File: src/rtl/config_reg.sv
// rtl/config_reg.sv - addressable configuration register node on a daisy-chained config bus
// Writes/reads its stored value on address match; otherwise forwards the message one cycle later.
module config_reg #(
  parameter int                    ADDR_SIZE    = 4,
  parameter int                    PAYLOAD_SIZE = 8,
  parameter logic [ADDR_SIZE-1:0]  REG_ADDR     = '0
) (
  input  logic                                clk,
  input  logic                                reset,
  input  logic [ADDR_SIZE+PAYLOAD_SIZE:0]     rec_msg,
  output logic [ADDR_SIZE+PAYLOAD_SIZE:0]     send_msg,
  output logic [PAYLOAD_SIZE-1:0]             config_out
);

  localparam int MSG_W = ADDR_SIZE + PAYLOAD_SIZE + 1;

  logic [ADDR_SIZE-1:0]    msg_addr;
  logic                    msg_wr;
  logic [PAYLOAD_SIZE-1:0] msg_payload;
  logic                    match;

  logic [PAYLOAD_SIZE-1:0] value_q;
  logic [PAYLOAD_SIZE-1:0] value_d;
  logic [MSG_W-1:0]        send_q;
  logic [MSG_W-1:0]        send_d;

  always_comb begin
    msg_addr    = rec_msg[ADDR_SIZE+PAYLOAD_SIZE:PAYLOAD_SIZE+1];
    msg_wr      = rec_msg[PAYLOAD_SIZE];
    msg_payload = rec_msg[PAYLOAD_SIZE-1:0];
    match       = (msg_addr == REG_ADDR);
  end

  // A read answers with the value held before this edge; writes and foreign traffic pass through.
  always_comb begin
    value_d = value_q;
    send_d  = rec_msg;
    if (match) begin
      if (msg_wr) begin
        value_d = msg_payload;
      end else begin
        send_d = {REG_ADDR, 1'b0, value_q};
      end
    end
  end

  always_ff @(posedge clk or negedge reset) begin
    if (!reset) begin
      value_q <= '0;
      send_q  <= '0;
    end else begin
      value_q <= value_d;
      send_q  <= send_d;
    end
  end

  assign send_msg   = send_q;
  assign config_out = value_q;

endmodule

File: config.mk
export PLATFORM = asap7
export DESIGN_NAME = config_reg
export DESIGN_NICKNAME = d
export VERILOG_FILES = /design/src/rtl/config_reg.sv
export SDC_FILE = /design/constraint.sdc
export NUM_CORES = 1
export LEC_CHECK = 0
export BUFFER_PORTS_ARGS = -buffer_cell BUFx4_ASAP7_75t_R
export CAP_MARGIN = 20
export CORE_UTILIZATION = 53
export CORNER = TC
export CTS_CLUSTER_DIAMETER = 20
export CTS_CLUSTER_SIZE = 30
export DETAILED_ROUTE_END_ITERATION = 8
export GPL_TIMING_DRIVEN = 1
export PLACE_DENSITY = 0.93
export REMOVE_ABC_BUFFERS = 1
export SYNTH_ARGS = -nofsm -noshare
export SYNTH_HDL_FRONTEND = slang
export SYNTH_SLANG_ARGS = --single-unit
export TNS_END_PERCENT = 5
File: constraint.sdc
# times in ps, capacitances in fF
create_clock -name clk -period 220 [get_ports clk]
set_input_delay 11 -clock clk [delete_from_list [all_inputs] [get_ports clk]]
set_output_delay 11 -clock clk [all_outputs]
set_load 5 [all_outputs]
==> impl_metrics.py, run 1 <==
metrics = {
    "status": {
        "status": "finished clean",
    },
    "yosys": {
        "netlist_top_cells_count": "DFFASRHQNx1, INVx1",
        "synth_seq_cells": 21,
        "ys_types": 13,
        "synth_top_area_share_pct": 61.4,
        "ys_seq_area_share_pct": 61.4,
        "synth_async_sr_flop_share_pct": 100,
        "yosysTopAreaCell": "DFFASRHQNx1",
        "synthTopCellsByArea": "DFFASRHQNx1, OAI21x1, INVx1",
        "synthCells": 83,
        "synth_top_flop_cell": "DFFASRHQNx1",
        "synth_warnings": 1,
        "syn-cell-area_um2": 13.0,
        "synth_area_per_cell_um2": 0.156,
    },
    "sta": {
        "slew_headroom_pct": 72.0,
        "max_freq_ghz": 5.34,
        "rsz0062_at_grt": "false",
        "post-route-period-util_pct": 85.1,
        "fin_skew_ps": 2.23,
        "worstMarginPinSlew_ps": 89.7,
        "maxSlewViolCount": 0,
        "hold_viol": 0,
        "period_minus_slack_ps": 187,
        "setup_viol": 0,
        "tns_ps": 0,
    },
    "clock_tree": {
        "path_clk_slew_ps": 38,
        "clock_latency_ps": 46,
        "cts_tree": "done",
        "cts.path.max_buffers": 2,
        "cts_sinks": 21,
        "cts_inserted_buffers": 3,
        "htreeDepth": 1,
        "cts-root-buf": "BUFx2",
        "cts-resized-gates": 0,
    },
    "die": {
        "core_area_um2": 23.9,
        "io_pins": 36,
        "die_h_um": 6.95,
        "initial_core_util_pct": 54.3,
        "die_width_um": 6.95,
        "die-area_um2": 48.2,
        "rows": 18,
    },
    "global_route": {
        "grt_pass1_vias": 1020,
        "grt_max_degree": 22,
        "overflow": 0,
        "grt_first_pass_wirelength_um": 433,
        "grt_usage_pct": 6.94,
    },
    "pwr": {
        "powerDensity_mw_per_mm2": 14200,
        "totalPowerFinal_w": 0.000286,
        "ir_worst_vdd_mv": 7.49,
        "leakagePower_nw": 14.3,
    },
    "detailed_routing": {
        "avgRoutedWirePerCell_um": 1.41,
        "drt-initial-drc-count": 7,
        "ant_nets": 0,
        "drc_errors": 0,
        "avgViaCountPerCell": 5.04,
        "vias": 1002,
        "dr.pass1.iters": 2,
        "routed_wl_um": 281,
    },
    "worst_setup_path": {
        "cpLargestDelayFamily": "flip-flops",
        "crit_arrival_ps": 176,
        "r2r_end": "config_out[6]$_DFFE_PN0P_",
        "required_ps": 209,
        "start_kind": "flop",
        "timing_worst_setup_path_type": "reg2out",
        "crit_path_top_delay_cell": "DFFASRHQNx1",
        "worstPathMaxFanout": 3,
        "reg2reg_slack_ps": 90,
        "cp_num_buf_inv": 2,
        "critPathCaptureType": "output port",
        "rr_worst_depth": 2,
        "timing.rr.start": "config_out[6]$_DFFE_PN0P_",
        "critical_path.cell_chain": "INVx1, BUFx4",
        "cpPeakStageDelay_ps": 81,
    },
    "placed_design": {
        "dp_hpwl_um": 179,
        "gp_congestion": 0.504,
        "io_buffers": 35,
    },
    "layout": {
        "antennaDiodeCount": 0,
        "drive_above_1_share_pct": 45.4,
        "area_delta_synth_final_pct": 55.9,
        "fillCellCount": 106,
        "nets": 179,
    },
    "worst_hold_path": {
        "holdPathStages": 3,
        "hold_end": "send_msg[10]$_DFF_PN0_",
        "min_from": "rec_msg[10]",
        "hp-class": "in2reg",
    },
    "run": {
        "drv_cap": 0,
    },
}
[tightest hold or removal path, stage by stage]
cell and delay (ps):
BUFx2 15, BUFx4 26, BUFx2 19
[layout by cell type (no fill, tap or decap), types with 2 or more instances in the layout]
master,count
DFFASRHQNx1,21
OA21x2,8
NOR2x1,8
OAI21x1,8
INVx1,21
TIEHIx1,21
BUFx4,35
AO21x1,8
BUFx2,26
BUFx3,2
[per-stage QoR]
| stage | util (%) | setup slack (ps) | hold WS [ps] | std cells | instance area, µm² |
|---|---|---|---|---|---|
| final | 84.6 | 32.7 | 2.56 | 199 | 20.2 |
| after global placement | 75.8 | 40.6 | 20.7 | 172 | 18.1 |
| after global routing | 84.6 | 27.1 | 0.00802 | 199 | 20.2 |
| after detailed placement | 75.8 | 38.3 | 21.4 | 172 | 18.1 |
| after CTS | 83.7 | 35.6 | 0.889 | 196 | 20.0 |
| after floorplan | - | 57.1 | -10.2 | 99 | 13.3 |
[layout make-up]
cell class	count	area, µm²	area share, %
tie	21	0.919	4.55
timing repair buffer	60	5.42	26.8
clock buffer	4	0.423	2.09
tap	36	1.05	5.19
sequential	21	7.96	39.4
inverter	22	0.977	4.83
multi-input combinational	35	3.46	17.1
[how the worst max path moves through the flow]
| stage | cells after the start | slack [ps] | from | endpoint |
|---|---|---|---|---|
| after global placement | 5 | 41 | rec_msg[12] | config_out[3]$_DFFE_PN0P_ |
| after floorplan | 3 | 57 | rec_msg[12] | send_msg[0]$_DFF_PN0_ |
| after detailed placement | 5 | 38 | rec_msg[12] | config_out[1]$_DFFE_PN0P_ |
| final | 2 | 33 | config_out[1]$_DFFE_PN0P_ | config_out[1] |
| after global routing | 2 | 27 | config_out[1]$_DFFE_PN0P_ | config_out[1] |
| after CTS | 2 | 36 | config_out[1]$_DFFE_PN0P_ | config_out[1] |
[cell families after synthesis]
logic type / after synthesis / share of synthesized area [%]
other: 1 / 0.337
DFF: 21 / 61.4
AOI/OAI and AO/OA: 24 / 18.9
buffers and inverters: 26 / 11.6
and+or+nand+nor: 11 / 7.76
[power breakdown]
group | switching [W] | internal (W) | leakage [nW] | total [W]
registers | 0.0000134 | 0.000111 | 3.89 | 0.000124
clock network | 0.0000343 | 0.0000331 | 0.512 | 0.0000674
logic | 0.0000481 | 0.0000463 | 9.88 | 0.0000944
total | 0.0000959 | 0.000190 | 14.3 | 0.000286
[sequential cells by signal, summed over array words and instances, names as in the netlist]
name        count
send_msg       13
config_out      8
[routing by layer]
layer	track usage (%)	share of wire [%]	vias up	routed length, µm
M7	0	0	-	0
M6	0	0	0	0
M5	3.13	5.3	0	15
M4	3.23	10	20	28
M3	15.5	55	67	154
M2	12.1	29	526	82
M1	-	-	389	-
[timing repair]
action / in CTS / in global routing
endpoints found under the setup margin: 0 / 0
hold buffers: 20 / 3
setup buffers: 0 / 0
hold endpoints to repair: 42 / 3
Note: power is estimated with default switching activity, not from simulation.
==> run 2, diff against run 1 <==
--- a/config.mk
+++ b/config.mk
@@ -7,7 +7,9 @@
 export LEC_CHECK = 0
 export BUFFER_PORTS_ARGS = -buffer_cell BUFx4_ASAP7_75t_R
 export CAP_MARGIN = 20
-export CORE_UTILIZATION = 53
+export CELL_PAD_IN_SITES_DETAIL_PLACEMENT = 0
+export CELL_PAD_IN_SITES_GLOBAL_PLACEMENT = 2
+export CORE_UTILIZATION = 34
 export CORNER = TC
 export CTS_CLUSTER_DIAMETER = 20
 export CTS_CLUSTER_SIZE = 30
==> run 2 against run 1 <==
Register-to-register slack gained 2 ps. Largest power group unchanged. Via count shrank 3.2%. Clock power shrank 25%. Clock skew shrank 1.9 ps. Die area grew 39%.
==> impl_metrics.py, run 2 (synthesis results as in run 1) <==
metrics = {
    "status": {
        "status": "finished clean",
    },
    "layout": {
        "nets": 179,
        "drive_above_1_share_pct": 45.4,
        "area_delta_synth_final_pct": 56.7,
        "layout_commonest_cell": "BUFx4",
        "largest_reg_flops": 13,
        "mostFrequentLayoutCells": "BUFx4, BUFx2, INVx1, DFFASRHQNx1, TIEHIx1",
        "final_core_util_pct": 56.0,
        "fillCellCount": 207,
        "multiInputGateArea_um2": 3.46,
        "antennaDiodeCount": 0,
        "register_area_um2": 7.96,
    },
    "detailed_routing": {
        "dr_wl_m3_um": 115,
        "avgViaCountPerCell": 4.69,
        "ant_nets": 0,
        "routed-wl-m4_um": 14,
        "dr.pass1.iters": 3,
        "drt-initial-drc-count": 11,
        "drc_errors": 0,
        "vias": 970,
        "routed_wl_um": 243,
        "avgRoutedWirePerCell_um": 1.17,
        "m2_length_um": 93,
    },
    "global_route": {
        "grt_first_pass_wirelength_um": 420,
        "grt_usage_pct": 4.89,
        "overflow": 0,
        "grt_max_degree": 22,
        "grt_pass1_vias": 996,
    },
    "placed_design": {
        "io_buffers": 35,
        "dp_hpwl_um": 189,
        "gp_congestion": 0.463,
    },
    "worst_setup_path": {
        "required_ps": 209,
        "r2r_end": "config_out[5]$_DFFE_PN0P_",
        "cp_num_buf_inv": 2,
        "crit_path_top_delay_cell": "DFFASRHQNx1",
        "worstPathMaxFanout": 3,
        "crit_arrival_ps": 171,
        "rr_worst_depth": 2,
        "cpPeakStageDelay_ps": 79,
        "timing.rr.start": "config_out[5]$_DFFE_PN0P_",
        "critPathCaptureType": "output port",
        "critical_path.cell_chain": "INVx1, BUFx4",
        "timing_worst_setup_path_type": "reg2out",
        "cp-startpoint": "config_out[5]$_DFFE_PN0P_",
        "reg2reg_slack_ps": 92,
        "start_kind": "flop",
        "cpLargestDelayFamily": "flip-flops",
    },
    "clock_tree": {
        "cts_inserted_buffers": 3,
        "cts_tree": "done",
        "clock_latency_ps": 45,
        "htreeDepth": 1,
        "cts_setup_buffers": 0,
        "cts-resized-gates": 0,
        "cts-root-buf": "BUFx2",
        "cts_sinks": 21,
        "cts.path.max_buffers": 2,
        "path_clk_slew_ps": 34,
    },
    "sta": {
        "period_minus_slack_ps": 182,
        "max_freq_ghz": 5.50,
        "worstMarginPinSlew_ps": 89.1,
        "slew_headroom_pct": 72.1,
        "rsz0062_at_grt": "false",
        "setup_viol": 0,
        "fin_skew_ps": 0.379,
        "hold_slack_ps": 3.83,
        "hold_viol": 0,
        "tns_ps": 0,
        "maxSlewViolCount": 0,
        "post-route-period-util_pct": 82.6,
    },
    "worst_hold_path": {
        "hp-class": "in2reg",
        "min_from": "rec_msg[11]",
        "hold_end": "send_msg[11]$_DFF_PN0_",
        "holdPathStages": 3,
    },
    "pwr": {
        "ir_worst_vdd_mv": 3.44,
        "powerDensity_mw_per_mm2": 13200,
        "leakagePower_nw": 14.0,
    },
    "run": {
        "drv_cap": 0,
    },
    "die": {
        "die-area_um2": 66.8,
        "die_width_um": 8.17,
        "initial_core_util_pct": 35.8,
        "die_h_um": 8.17,
        "io_pins": 36,
        "core_area_um2": 36.2,
        "rows": 22,
    },
}
[run 2: changes by cell type in the layout (fill, tap and decap cells not counted)]
| cell | delta |
|---|---|
| BUFx10 | -1 |
| BUFx2 | +1 |
[run 2: worst min-delay path: cells and delay by family]
| kind | cells | cell delay, ps |
|---|---|---|
| buffers and inverters | 3 | 59 |
[run 2: power by group]
| group | internal, W | switching (W) |
|---|---|---|
| clock | 0.0000186 | 0.0000317 |
| sequential | 0.000111 | 0.0000128 |
| combinational | 0.0000463 | 0.0000471 |
| total | 0.000176 | 0.0000917 |
[run 2: final cells by class]
type                       count  share of cell area, %
sequential                    21                   39.2
multi-input combinational     35                   17.0
tap                           44                   6.32
tie                           21                   4.52
inverter                      22                   4.81
clock buffer                   4                   1.44
timing repair buffer          60                   26.7
[run 2: how the worst max path moves through the flow]
| stage | endpoint | slack [ps] | cells after the start |
|---|---|---|---|
| floorplan | send_msg[0]$_DFF_PN0_ | 57 | 3 |
| global placement | config_out[3]$_DFFE_PN0P_ | 46 | 5 |
| detailed placement | config_out[0]$_DFFE_PN0P_ | 44 | 5 |
| CTS | config_out[1] | 37 | 2 |
| global route | config_out[6] | 30 | 2 |
| finish | config_out[5] | 38 | 2 |
[run 2: per-layer routing]
metal / up-vias / track usage [%] / part of all wire (%)
M7: - / 0 / 0
M6: 0 / 0 / 0
M5: 0 / 3.57 / 7.8
M4: 21 / 1.11 / 5.8
M3: 49 / 9.59 / 47
M2: 511 / 9.94 / 38
M1: 389 / - / -
[run 2: timing repair]
| item | 4_1_cts | 5_1_grt |
|---|---|---|
| hold buffers | 20 | 3 |
| endpoints found under the hold margin | 42 | 3 |
| setup endpoints to repair | 0 | 0 |
[run 2: stage by stage]
step	setup slack, ps	cells	total power (W)	cell area (µm²)
detailed placement	43.7	180	0.000215	18.3
floorplan	57.1	99	0.000177	13.3
global placement	45.6	180	0.000214	18.3
finish	38.2	207	0.000268	20.3
CTS	36.8	204	0.000269	20.1
global route	30.2	207	0.000278	20.3
==> run 3, diff against run 2 <==
--- a/config.mk
+++ b/config.mk
@@ -9,13 +9,13 @@
 export CAP_MARGIN = 20
 export CELL_PAD_IN_SITES_DETAIL_PLACEMENT = 0
 export CELL_PAD_IN_SITES_GLOBAL_PLACEMENT = 2
-export CORE_UTILIZATION = 34
+export CORE_UTILIZATION = 29
 export CORNER = TC
 export CTS_CLUSTER_DIAMETER = 20
 export CTS_CLUSTER_SIZE = 30
 export DETAILED_ROUTE_END_ITERATION = 8
 export GPL_TIMING_DRIVEN = 1
-export PLACE_DENSITY = 0.93
+export PLACE_DENSITY = 0.85
 export REMOVE_ABC_BUFFERS = 1
 export SYNTH_ARGS = -nofsm -noshare
 export SYNTH_HDL_FRONTEND = slang
==> constraint.sdc (replaced) <==
# times in ps, capacitances in fF
create_clock -name clk -period 150 [get_ports clk]
set_input_delay 7.5 -clock clk [delete_from_list [all_inputs] [get_ports clk]]
set_output_delay 7.5 -clock clk [all_outputs]
set_load 5 [all_outputs]
==> run 3 against run 2 <==
The run now ends with negative setup slack unresolved. First-iteration DRC count up 55%. Non-clock buffer count up 18. Combinational power grew 100%. Utilization down 2.6 points. Sequential power up 39%. Worst hold slack got worse by 1.9 ps. Sequential cell count stayed put. Clock skew rose by 3.5 ps. Critical path depth did not move. Critical path type unchanged. Critical endpoint is now config_out[0].
==> impl_metrics.py, run 3 (synthesis results as in run 1) <==
metrics = {
    "worst_setup_path": {
        "timing_worst_setup_path_type": "reg2out",
        "worstPathMaxFanout": 2,
        "crit_arrival_ps": 152,
        "start_kind": "flop",
        "rr_worst_depth": 3,
        "crit_path_top_delay_cell": "DFFASRHQNx1",
        "required_ps": 143,
        "cpPeakStageDelay_ps": 68,
        "critPathCaptureType": "output port",
        "reg2reg_slack_ps": 12,
        "critical_path.cell_chain": "INVx1, BUFx6f",
    },
    "sta": {
        "max_freq_ghz": 6.26,
        "setup_viol": 14,
        "rsz0062_at_grt": "true",
        "postLayoutSetupSlackWorst_ps": -9.78,
        "fin_skew_ps": 3.92,
        "worstMarginPinSlew_ps": 92.6,
        "hold_viol": 0,
        "maxSlewViolCount": 0,
        "post-route-period-util_pct": 107,
        "slew_headroom_pct": 71.0,
        "period_minus_slack_ps": 160,
    },
    "global_route": {
        "overflow": 0,
        "grt_pass1_vias": 1082,
        "grt_max_degree": 22,
        "grt_usage_pct": 4.97,
        "grt_first_pass_wirelength_um": 486,
    },
    "worst_hold_path": {
        "holdPathStages": 3,
        "hp-class": "in2reg",
    },
    "pwr": {
        "switching_share_pct": 33.4,
        "powerDensity_mw_per_mm2": 19100,
        "cellInternalPower_w": 0.000292,
        "power_frac_comb_pct": 43.5,
        "pwr-share-clk_pct": 17.2,
        "leakagePower_nw": 18.1,
        "power_frac_seq_pct": 39.3,
        "totalPowerFinal_w": 0.000438,
        "ir_worst_vdd_mv": 4.30,
        "power_switching_w": 0.000146,
    },
    "layout": {
        "drive_above_1_share_pct": 50.8,
        "nets": 197,
        "fillCellCount": 237,
        "area_delta_synth_final_pct": 77.3,
        "largest_reg_flops": 13,
        "mostFrequentLayoutCells": "BUFx2, BUFx6f, INVx1, DFFASRHQNx1, TIEHIx1",
        "antennaDiodeCount": 0,
        "fin_cells": 229,
        "layout_commonest_cell": "BUFx2",
    },
    "status": {
        "violations": "negative setup slack",
        "status": "finished with violations",
    },
    "detailed_routing": {
        "avgRoutedWirePerCell_um": 1.23,
        "routed_wl_um": 281,
        "ant_nets": 0,
        "drt-initial-drc-count": 17,
        "dr.pass1.iters": 3,
        "drc_errors": 0,
        "avgViaCountPerCell": 4.70,
        "vias": 1076,
    },
    "clock_tree": {
        "path_clk_slew_ps": 35,
        "htreeDepth": 1,
        "clock_latency_ps": 46,
        "cts_sinks": 21,
        "cts_tree": "done",
        "cts.path.max_buffers": 2,
        "cts_inserted_buffers": 3,
        "cts-root-buf": "BUFx2",
    },
    "placed_design": {
        "dp.cells": 186,
        "io_buffers": 35,
        "dp_hpwl_um": 192,
        "gp_congestion": 0.528,
    },
    "die": {
        "initial_core_util_pct": 30.1,
        "rows": 24,
        "die-area_um2": 75.4,
        "die_width_um": 8.69,
        "io_pins": 36,
        "die_h_um": 8.69,
        "core_area_um2": 43.0,
    },
    "run": {
        "drv_cap": 0,
    },
}
run 3: changes by cell type in the layout (fill, tap and decap cells not counted):
cell,before,now
BUFx3,2,9
BUFx2,27,35
BUFx6f,0,24
BUFx4,35,14
run 3: power groups by stage:
| stage | Sequential, W | Clock [W] | Combinational [W] |
|---|---|---|---|
| after floorplan | 0.000184 | 0 | 0.0000756 |
| after global placement | 0.000186 | 0 | 0.000130 |
| after detailed placement | 0.000186 | 0 | 0.000130 |
| after CTS | 0.000172 | 0.0000778 | 0.000190 |
| after global routing | 0.000173 | 0.0000819 | 0.000198 |
| final | 0.000172 | 0.0000755 | 0.000191 |
run 3: area by class of cell:
class | instances | area [µm²] | area share [%]
Sequential cell | 21 | 7.96 | 34.6
Clock buffer | 4 | 0.292 | 1.27
Tie cell | 21 | 0.919 | 4.00
Inverter | 22 | 0.977 | 4.25
Multi-Input combinational cell | 35 | 3.46 | 15.0
Timing Repair Buffer | 78 | 7.98 | 34.7
Tap cell | 48 | 1.40 | 6.09
run 3: critical path, delay by kind of cell, from the launching register on:
family	cells	cell delay, ps
flops	1	68
buf+inv	2	37
run 3: path summary, 6_finish.rpt:
kind                                           startpoint                   endpoint
worst min register to register  config_out[1]$_DFFE_PN0P_  config_out[1]$_DFFE_PN0P_
worst max-delay path            config_out[0]$_DFFE_PN0P_              config_out[0]
worst max register to register  config_out[7]$_DFFE_PN0P_      send_msg[7]$_DFF_PN0_
max in group asynchronous                           reset  config_out[3]$_DFFE_PN0P_
worst min-delay path                           rec_msg[0]      send_msg[0]$_DFF_PN0_
min in group asynchronous                           reset      send_msg[5]$_DFF_PN0_
run 3: what timing repair did:
action | in CTS | in global routing
setup endpoints to repair | 21 | 21
hold endpoints to repair | 42 | 6
hold buffers | 27 | 4
resized for setup | 42 | 0
setup buffers | 8 | 0
run 3: metal layers:
metal	wire length, µm	up-vias	track usage [%]	part of all wire, %
M6	0	0	0	0
M7	0	-	0	0
M5	18	0	2.49	6.4
M4	16	20	1.24	5.7
M2	99	576	10.0	35
M1	-	425	-	-
M3	146	55	10.5	52
run 3: metrics by stage:
step	cell area [µm²]	setup TNS (ps)	utilization (%)	setup slack, ps	hold slack [ps]
finish	23.0	-77.5	53.4	-9.78	1.96
CTS	22.7	-96.2	52.7	-11.0	0.128
detailed placement	18.8	-134	43.7	-12.5	18.8
global route	23.0	-216	53.4	-16.4	0.364
global placement	18.8	-119	43.7	-9.91	18.5
floorplan	13.3	-104	-	-9.38	-13.7
